--- config.mk ---
export PLATFORM = ihp-sg13g2
export DESIGN_NAME = keypad_scanner
export DESIGN_NICKNAME = d
export VERILOG_FILES = /design/src/rtl/keypad_scanner.sv
export SDC_FILE = /design/constraint.sdc
export NUM_CORES = 1
export LEC_CHECK = 0
export BUFFER_PORTS_ARGS = -buffer_cell sg13g2_buf_2
export CAP_MARGIN = 10
export CORE_MARGIN = 18
export CORE_UTILIZATION = 55
export CTS_BUF_LIST = sg13g2_buf_16
export DETAILED_ROUTE_END_ITERATION = 8
export PLACE_DENSITY = 0.89
export SKIP_LAST_GASP = 1
export SYNTH_ARGS = -nofsm -noshare
export SYNTH_HDL_FRONTEND = slang
export SYNTH_SLANG_ARGS = --single-unit
--- constraint.sdc ---
create_clock -name clk -period 1.5 [get_ports clk]
set_input_delay 0.15 -clock clk [delete_from_list [all_inputs] [get_ports clk]]
set_output_delay 0.15 -clock clk [all_outputs]
set_load 0.02 [all_outputs]
--- src/rtl/keypad_scanner.sv ---
// rtl/keypad_scanner.sv - 4x4 active-low keypad scanner with press and release debounce
module keypad_scanner #(
  parameter int SCAN_DIV        = 27000,
  parameter int DEBOUNCE_CYCLES = 540000,
  parameter int CNT_W           = 24
) (
  input  logic       clk,
  input  logic       rst,
  input  logic [3:0] row,
  output logic [3:0] col,
  output logic       keypad_pressed,
  output logic [4:0] key
);

  localparam logic [4:0]       KEY_NONE  = 5'd31;
  localparam logic [CNT_W-1:0] CNT_ONE   = CNT_W'(1);
  localparam logic [CNT_W-1:0] SCAN_LAST = CNT_W'(SCAN_DIV - 1);
  localparam logic [CNT_W-1:0] DEB_LAST  = CNT_W'(DEBOUNCE_CYCLES - 1);

  typedef enum logic [1:0] {SCAN, DEBOUNCE, HELD, RELEASE} state_t;

  state_t           state, state_n;
  logic [3:0]       sync1, rs;
  logic [CNT_W-1:0] settle_cnt, settle_n;
  logic [CNT_W-1:0] deb_cnt, deb_n;
  logic [1:0]       col_idx, col_idx_n;
  logic [1:0]       cand_row, cand_row_n;
  logic [1:0]       cand_col, cand_col_n;
  logic [1:0]       low_row;
  logic [4:0]       key_n;
  logic             pressed_n;
  logic             cand_low;

  assign col      = ~(4'b0001 << col_idx);
  assign cand_low = ~rs[cand_row];

  // two-flop synchronizer for the asynchronous row lines
  always_ff @(posedge clk) begin
    if (rst) begin
      sync1 <= 4'b1111;
      rs    <= 4'b1111;
    end else begin
      sync1 <= row;
      rs    <= sync1;
    end
  end

  // lowest-numbered low row wins when several rows are pulled down
  always_comb begin
    low_row = 2'd3;
    if (!rs[0])      low_row = 2'd0;
    else if (!rs[1]) low_row = 2'd1;
    else if (!rs[2]) low_row = 2'd2;
  end

  // scan / debounce / hold / release sequencing and output updates
  always_comb begin
    state_n    = state;
    settle_n   = settle_cnt;
    deb_n      = deb_cnt;
    col_idx_n  = col_idx;
    cand_row_n = cand_row;
    cand_col_n = cand_col;
    key_n      = key;
    pressed_n  = keypad_pressed;
    unique case (state)
      SCAN: begin
        if (settle_cnt == SCAN_LAST) begin
          settle_n = '0;
          if (rs == 4'b1111) begin
            col_idx_n = col_idx + 2'd1;
          end else begin
            cand_row_n = low_row;
            cand_col_n = col_idx;
            deb_n      = CNT_ONE;
            state_n    = DEBOUNCE;
          end
        end else begin
          settle_n = settle_cnt + CNT_ONE;
        end
      end
      DEBOUNCE: begin
        if (!cand_low) begin
          deb_n    = '0;
          settle_n = '0;
          state_n  = SCAN;
        end else if (deb_cnt == DEB_LAST) begin
          deb_n     = '0;
          key_n     = {1'b0, cand_row, cand_col};
          pressed_n = 1'b1;
          state_n   = HELD;
        end else begin
          deb_n = deb_cnt + CNT_ONE;
        end
      end
      HELD: begin
        if (!cand_low) begin
          deb_n   = CNT_ONE;
          state_n = RELEASE;
        end
      end
      RELEASE: begin
        if (cand_low) begin
          deb_n   = '0;
          state_n = HELD;
        end else if (deb_cnt == DEB_LAST) begin
          deb_n     = '0;
          key_n     = KEY_NONE;
          pressed_n = 1'b0;
          col_idx_n = col_idx + 2'd1;
          settle_n  = '0;
          state_n   = SCAN;
        end else begin
          deb_n = deb_cnt + CNT_ONE;
        end
      end
      default: state_n = SCAN;
    endcase
  end

  // state, counters, candidate and outputs register
  always_ff @(posedge clk) begin
    if (rst) begin
      state          <= SCAN;
      settle_cnt     <= '0;
      deb_cnt        <= '0;
      col_idx        <= 2'd0;
      cand_row       <= 2'd0;
      cand_col       <= 2'd0;
      key            <= KEY_NONE;
      keypad_pressed <= 1'b0;
    end else begin
      state          <= state_n;
      settle_cnt     <= settle_n;
      deb_cnt        <= deb_n;
      col_idx        <= col_idx_n;
      cand_row       <= cand_row_n;
      cand_col       <= cand_col_n;
      key            <= key_n;
      keypad_pressed <= pressed_n;
    end
  end

endmodule

Yosys cells after proc, flatten, opt, wreduce, memory -nomap -nowiden
Index checks and enable logic that the tools add are counted.

Word-level logic and storage cells: 84. Register bits: 70. Input bits: 6. Output and inout port bits: 10.

Muxes and demuxes: 40. Bitwise operators: 2. Eq/ne operators: 17. Reduce and logical (&&, ||, !) cells: 10. Add/sub/neg operators: 3. Shift-type cells: 1. Order comparisons: 1.

Operators with widths (number): two-way mux 24 bit (10); one-hot mux 24 bit (4 select lines) (1); one-hot mux 24 bit (3 select lines) (1); adder 24 x 1 -> 24 bit (second input constant) (2); two-way mux 2 bit (13); == test 24 x 15 -> 1 bit (second input constant) (1); == test 24 x 20 -> 1 bit (second input constant) (1); two-way mux 5 bit (4); inequality test 2 bit (second input constant) (9); AND reduction 5 bit (3); one-hot mux 5 bit (2 select lines) (1); one-hot mux 2 bit (4 select lines) (1); two-way mux 1 bit (6); inequality test 3 bit (second input constant) (2); AND reduction 3 bit (2); == test 2 bit (second input constant) (2); == test 4 bit (second input constant) (1); inverter 4 bit (1); one-hot mux 2 bit (2 select lines) (1); AND reduction 4 bit (1); nonzero test 2 bit (2); << shifter 1 x 2 -> 4 bit (first input constant) (1); less-than comparator 2 x 3 -> 1 bit (second input constant) (1); nonzero test 3 bit (1); 6 further kinds (6).

Depth between registers and ports, before layout
Gate-level depths: netlist of the first run.

Depth in word-level cells: 4. Mapped depth: 10.

Worst setup path after synthesis of the first run
OpenSTA, ideal clock, no wires.

Kind: reg-to-reg. From: register deb_cnt[1]. To: register settle_cnt[2]. Period minus slack after synthesis: 1.432 ns. Cell stages (with the launch flop): 10. Data required time: 1.373 ns. Slack: 0.068 ns. Data arrival time: 1.305 ns. Setup time: 0.127 ns. Cells stage by stage: dfrbpq_1 -> nand4_1 -> or2_1 -> or4_1 -> buf_4 -> a21o_1 -> buf_4 -> buf_8 -> or3_1 -> a21oi_1.

Word-level cells in the longest chain between the ends: 3.

Ends and longest elaborated chain: start: declaration (line 25) `logic [CNT_W-1:0] deb_cnt, deb_n;`; start signal: assignment (line 135) `deb_cnt <= deb_n;`; == test 24 x 20 -> 1 bit (line 106) `end else if (deb_cnt == DEB_LAST) begin`; inequality test 2 bit (no line); AND reduction 4 bit (no line); end signal: assignment (line 134) `settle_cnt <= settle_n;`; end: declaration (line 24) `logic [CNT_W-1:0] settle_cnt, settle_n;`.

No other way between the ends. A chain may end at the register's enable or synchronous reset.

Final worst setup path of the first run
From: register settle_cnt[20]. To: register cand_row[1].

Word-level cells in the longest chain between the ends: 2.

Ends and longest elaborated chain: == test 24 x 15 -> 1 bit (line 68) `if (settle_cnt == SCAN_LAST) begin`; AND reduction 3 bit (no line); end signal: assignment (line 137) `cand_row <= cand_row_n;`; end: declaration (line 27) `logic [1:0] cand_row, cand_row_n;`.

No other way between the ends.

==> results of run 1 <==
[registers in the layout (all words and copies together) (netlist names)]
| name | count |
|---|---|
| key | 5 |
| cand_row | 2 |
| keypad_pressed | 1 |
| col_idx | 2 |
| sync1 | 4 |
| rs | 4 |
| state | 2 |
| deb_cnt | 24 |
| cand_col | 2 |
| settle_cnt | 24 |
[worst max path at each step]
stage	startpoint	end	depth (start not counted)
6_report	settle_cnt[20]	cand_row[1]	8
5_1_grt	settle_cnt[20]	deb_cnt[7]	7
4_1_cts	settle_cnt[18]	deb_cnt[17]	7
3_5_place_dp	settle_cnt[20]	deb_cnt[17]	7
3_3_place_gp	settle_cnt[7]	deb_cnt[12]	7
2_1_floorplan	deb_cnt[1]	settle_cnt[2]	9
[per-stage QoR]
step | TNS (ps) | instances
floorplan | 0 | 507
global placement | 0 | 547
detailed placement | -16.5 | 547
CTS | 0 | 575
global route | -191 | 585
finish | 0 | 585
[metal layers]
metal / wire length, um / share of wire, % / track usage (%) / up-vias
Metal4: 1030 / 7.9 / 0.482 / 4
Metal3: 4750 / 36 / 11.0 / 190
Metal1: - / - / - / 1792
Metal2: 7230 / 55 / 22.6 / 1603
Metal5: 42 / 0.32 / 0 / -
[report_power, final]
part	internal [mW]	switching, mW	total (mW)
Combinational	0.0187	0.0540	0.0727
Sequential	2.51	0.00595	2.51
Clock	1.65	0.658	2.31
[kinds of logic after synthesis]
group           Yosys count
simple gates            193
mux                       2
buf+inv                  49
compound gates           98
flops                    70
other cells               1
xor+xnor                 25
[layout make-up]
class	count	area, um^2
flip-flops and latches	70	3430
multi-input cells	318	3250
repair buffers	83	706
tie cells	70	508
fillers	500	3500
clock inverters	10	54.4
inverters	17	92.5
clock buffers	17	771
[worst reg2reg max path, delay by kind of cell (launching register included)]
family / cells / stage delay, ps
simple gates: 5 / 760
buf+inv: 2 / 260
flops: 1 / 200
compound gates: 1 / 80
[repair_timing]
action                     in CTS  in global routing
setup buffers                   1                 10
pin swaps                       2                  8
setup endpoints to repair       4                 47
resized for setup               0                 28
[layout by cell type (no fill, tap or decap), drive strengths merged, types with 9 or more instances in the layout]
cell type  count
a21oi         53
xnor2         24
o21ai         37
nand3         15
nand2         24
or3           15
nand4         22
dfrbpq        70
buf          100
nor2          52
or2           12
tiehi         70
and2           9
inv           27
==> reports/results.ini, run 1 <==
[outcome]
outcome = finished with violations
violations = fanout limit

[die]
tap_cells = 0
floorplan.die_area_um2 = 22100
start_util_pct = 56.7
rows = 29
ios = 16
fp.coreArea_um2 = 12300
die_h_um = 149
die_x_um = 149

[timing]
rsz0062_at_grt = true
clock.fmax_mhz = 696
min_period_ps = 1440
drv_fanout = 1
hold_slack_ps = 105
drv_slew = 0
relSlewSlack_pct = 88.6
setup_viol = 0
tightest_slew_ps = 287
finalWorstSetupSlack_ps = 63.5
hold_viol_final = 0
fin_crit_sh_pct = 95.8
fin_worst_skew_ps = 6.58

[job]
max_cap_violations = 0

[power]
powerDensity_nw_per_um2 = 556
ir_worst_vdd_mv = 16.0
leakagePower_nw = 284
total_power_mw = 4.90

[cts]
cts_buffer_depth = 2
h-tree-depth = 4
tritoncts = built
cts_sinks = 70
path_clk_slew_ps = 20
hold_buffers = 0
clock_latency_ps = 210
clock-root-buffer = buf_16
numCtsBuffers = 17

[synth]
synth_compound_area_share_pct = 13.2
netlist_area_um2 = 6980
ys.flop_type = dfrbpq_1
synth_xor_area_share_pct = 5.20
synthTopCellsByArea = dfrbpq_1 49%, a21oi_1 6.9%, nor2_1 5.4%
yosysSeqAreaShare_pct = 49.2
syn_inst = 438
synth_largest_area_cell = dfrbpq_1
synth_comb_area_leader = simple AND/OR/NAND/NOR gates
yosysWarnings = 1
avgSynthCellArea_um2 = 15.9
synth_cell_type_count = 32
synth_seq_cells = 70
netlist_top_cells_count = 70 x dfrbpq_1, 53 x a21oi_1, 52 x nor2_1
yosysMostFrequentCell = dfrbpq_1
netlist.area_leader.share_pct = 49.2
yosys.area_share.simple_pct = 26.1
synthMuxAreaShare_pct = 0.806

[setup_path]
regToRegEndpoint = cand_row[1]
slowest_delay_ps = 280
cp_top_family = simple AND/OR/NAND/NOR gates
r2r-start = settle_cnt[20]
critPathSlowestCell = or4_1
cp-end-kind = flip-flop
worstPathArrival_ps = 1520
r2r_slack_ps = 60
worst_path_most_repeated_cell = buf_2
critPathMaxFanout = 6
crit_buf_inv = 2
worstSetupPathType = reg -> reg
path_cells = nor4_2 > nand4_1 > buf_2 > or4_1 > buf_2 > nor2_2 > nand3_1 > a21oi_1
worst_ep_required_time_ps = 1580
startpoint_type = flip-flop
r2r_cells = 8

[global_route]
grt_start_max_net_pins = 17
overflow = 0
grt_pass1_wl_um = 20500
grtUsageTotal_pct = 8.16
antenna_found_initial = 0
first_global_vias = 3335

[place]
dpl_cell_area_um2 = 7750
portBuffers = 15
pre_cts_ws_ps = -12.0
dp_hpwl_um = 9060
place_congestion = 0.502

[routing]
via_per_inst = 6.14
vias = 3589
first_iter_violations = 260
firstDrtPassIters = 5
wirelength_um = 13100
postRouteAntennaNets = 0
avgRoutedWirePerCell_um = 22.3
drc = 0

[layout]
drive_gt1_share_pct = 11.5
final_util_pct = 71.5
area_delta_synth_final_pct = 26.3
post-route-cell-area_um2 = 8810
num_antenna_cells = 0
final_nets = 583

[hold_path]
hold_depth = 2
min_to = sync1[3]
hold_class = in -> reg
hold_start = row[3]

(Power assumes the default switching activity.)
==> run 2: changes to the inputs <==
BUFFER_PORTS_ARGS = default   (was -buffer_cell sg13g2_buf_2)
CORE_UTILIZATION = 56   (was 55)
DONT_BUFFER_PORTS = 1   (was default)
PLACE_DENSITY = 0.88   (was 0.89)
TNS_END_PERCENT = 30   (was default)
==> reports/results.ini, run 2 (same netlist as run 1, synthesis figures left out) <==
[outcome]
outcome = finished with violations
violations = fanout limit, setup timing

[die]
start_util_pct = 57.1  ; +0.49 points
die_h_um = 148  ; -0.68%
rows = 29  ; unchanged
tap_cells = 0  ; unchanged
ios = 16  ; unchanged
floorplan.die_area_um2 = 21800  ; -1.4%
fp.coreArea_um2 = 12200  ; -0.85%
die_x_um = 148  ; -0.68%

[place]
portBuffers = 0  ; -15
dp_hpwl_um = 8620  ; -4.9%
dpl_cell_area_um2 = 7590  ; -2.2%
pre_cts_ws_ps = 7.82  ; +19.8 ps
place_congestion = 0.509  ; +1.3%

[timing]
hold_viol_final = 0  ; unchanged
fin_crit_sh_pct = 100  ; +4.4 points
relSlewSlack_pct = 90.5  ; +1.9 points
drv_slew = 0  ; unchanged
rsz0062_at_grt = true
tightest_slew_ps = 239  ; -47.7 ps
min_period_ps = 1500  ; +66.5 ps
setup_viol = 1  ; +1
clock.fmax_mhz = 665  ; -4.4%
finalWorstSetupSlack_ps = -3.03  ; -66.5 ps
hold_slack_ps = 40.0  ; -64.9 ps
fin_worst_skew_ps = 21.6  ; +15.0 ps
drv_fanout = 1  ; unchanged

[layout]
final_util_pct = 70.7  ; -0.81 points
area_delta_synth_final_pct = 23.8
final_common_cell = tiehi
post-route-cell-area_um2 = 8630  ; -2.0%
num_antenna_cells = 0  ; unchanged
top_regs = deb_cnt (24), settle_cnt (24), key (5)
layout_common_cells = 70 x tiehi, 66 x dfrbpq_1, 52 x a21oi_1
drive_gt1_share_pct = 8.27  ; -3.2 points
final_nets = 566  ; -2.9%
nFillCells = 530  ; +6.0%

[power]
ir_worst_vdd_mv = 4.32  ; -73%
powerDensity_nw_per_um2 = 567  ; +2.0%
leakagePower_nw = 282  ; -0.69%

[global_route]
overflow = 0  ; unchanged
first_global_vias = 3262  ; -2.2%
grtUsageTotal_pct = 7.89  ; -0.27 points
grt_start_max_net_pins = 17  ; unchanged
grt_pass1_wl_um = 19800  ; -3.6%
antenna_found_initial = 0  ; unchanged

[cts]
cts_sinks = 70  ; unchanged
numCtsBuffers = 17  ; unchanged
tritoncts = built
clock-root-buffer = buf_16
path_clk_slew_ps = 20  ; about the same
h-tree-depth = 4  ; unchanged
cts_buffer_depth = 2  ; unchanged
clock_latency_ps = 220  ; about the same

[routing]
drc = 0  ; unchanged
avgRoutedWirePerCell_um = 21.6  ; -3.2%
via_per_inst = 6.07  ; -1.1%
vias = 3447  ; -4.0%
wirelength_um = 12300  ; -6.0%
postRouteAntennaNets = 0  ; unchanged
first_iter_violations = 266  ; +2.3%
firstDrtPassIters = 4  ; -1

[setup_path]
worst_ep_required_time_ps = 1580  ; about the same
startpoint_type = flip-flop
critPathMaxFanout = 6  ; unchanged
cp-end-kind = flip-flop
worstSetupPathType = reg -> reg
worstPathArrival_ps = 1580  ; +60 ps

[job]
max_cap_violations = 0  ; unchanged

[hold_path]
hold_class = in -> reg

run 2: changes by cell type in the layout (fill, tap and decap cells not counted), moves of 2 or more:
cell | before | now
buf_2 | 28 | 13
a21oi_1 | 47 | 52
a21oi_2 | 6 | 1
buf_4 | 5 | 2
dfrbpq_1 | 69 | 66
dfrbpq_2 | 1 | 4
dlygate4sd3_1 | 0 | 2
run 2: stage by stage:
step | TNS (ps) | total power, mW | std cells
2_1_floorplan | 0 | 2.58 | 507
3_3_place_gp | 0 | 2.58 | 528
3_5_place_dp | 0 | 2.59 | 528
4_1_cts | 0 | 4.91 | 557
5_1_grt | -1740 | 5.01 | 568
6_report | -3.03 | 4.90 | 568
run 2: layer usage:
metal,vias up,wire length [um],global-route usage (%)
Metal5,-,52,0
Metal4,5,717,0
Metal3,153,4700,10.8
Metal2,1528,6800,22.1
Metal1,1761,-,-
run 2: final cells by class:
cell class,instances,area [um^2],area share (%)
Multi-Input combinational cell,318,3220,37.3
Inverter,17,92.5,1.07
Sequential cell,70,3440,39.8
Clock buffer,17,771,8.93
Clock inverter,10,54.4,0.630
Tie cell,70,508,5.88
Timing Repair Buffer,66,552,6.39
run 2: report_power, final:
part | switching, mW | internal, mW
clock | 0.664 | 1.65
sequential | 0.00658 | 2.51
combinational | 0.0492 | 0.0168
total | 0.720 | 4.18
run 2: worst paths after layout:
path	startpoint	end	slack, ps	depth (start not counted)
min reg2reg	sync1[1]	rs[1]	290	1
min	row[2]	sync1[2]	40	1
max	settle_cnt[17]	cand_row[1]	-3	8
max reg2reg	settle_cnt[17]	cand_row[1]	-3	8
run 2: repair_timing:
| action | in CTS | in global routing |
|---|---|---|
| gates resized for setup | 1 | 20 |
| setup buffers | 0 | 10 |
| endpoints found under the setup margin | 3 | 54 |
| pin swaps | 0 | 13 |
| endpoints found under the hold margin | 11 | 0 |
| hold buffers | 2 | 0 |
run 2: worst max-delay path: stages, from the launching register on:
cell and delay, ps:
dfrbpq_1 220, nor4_2 180, nand4_1 150, buf_2 130, or4_1 210, buf_1 160
nor2_2 130, nand3_1 110, a21oi_1 80
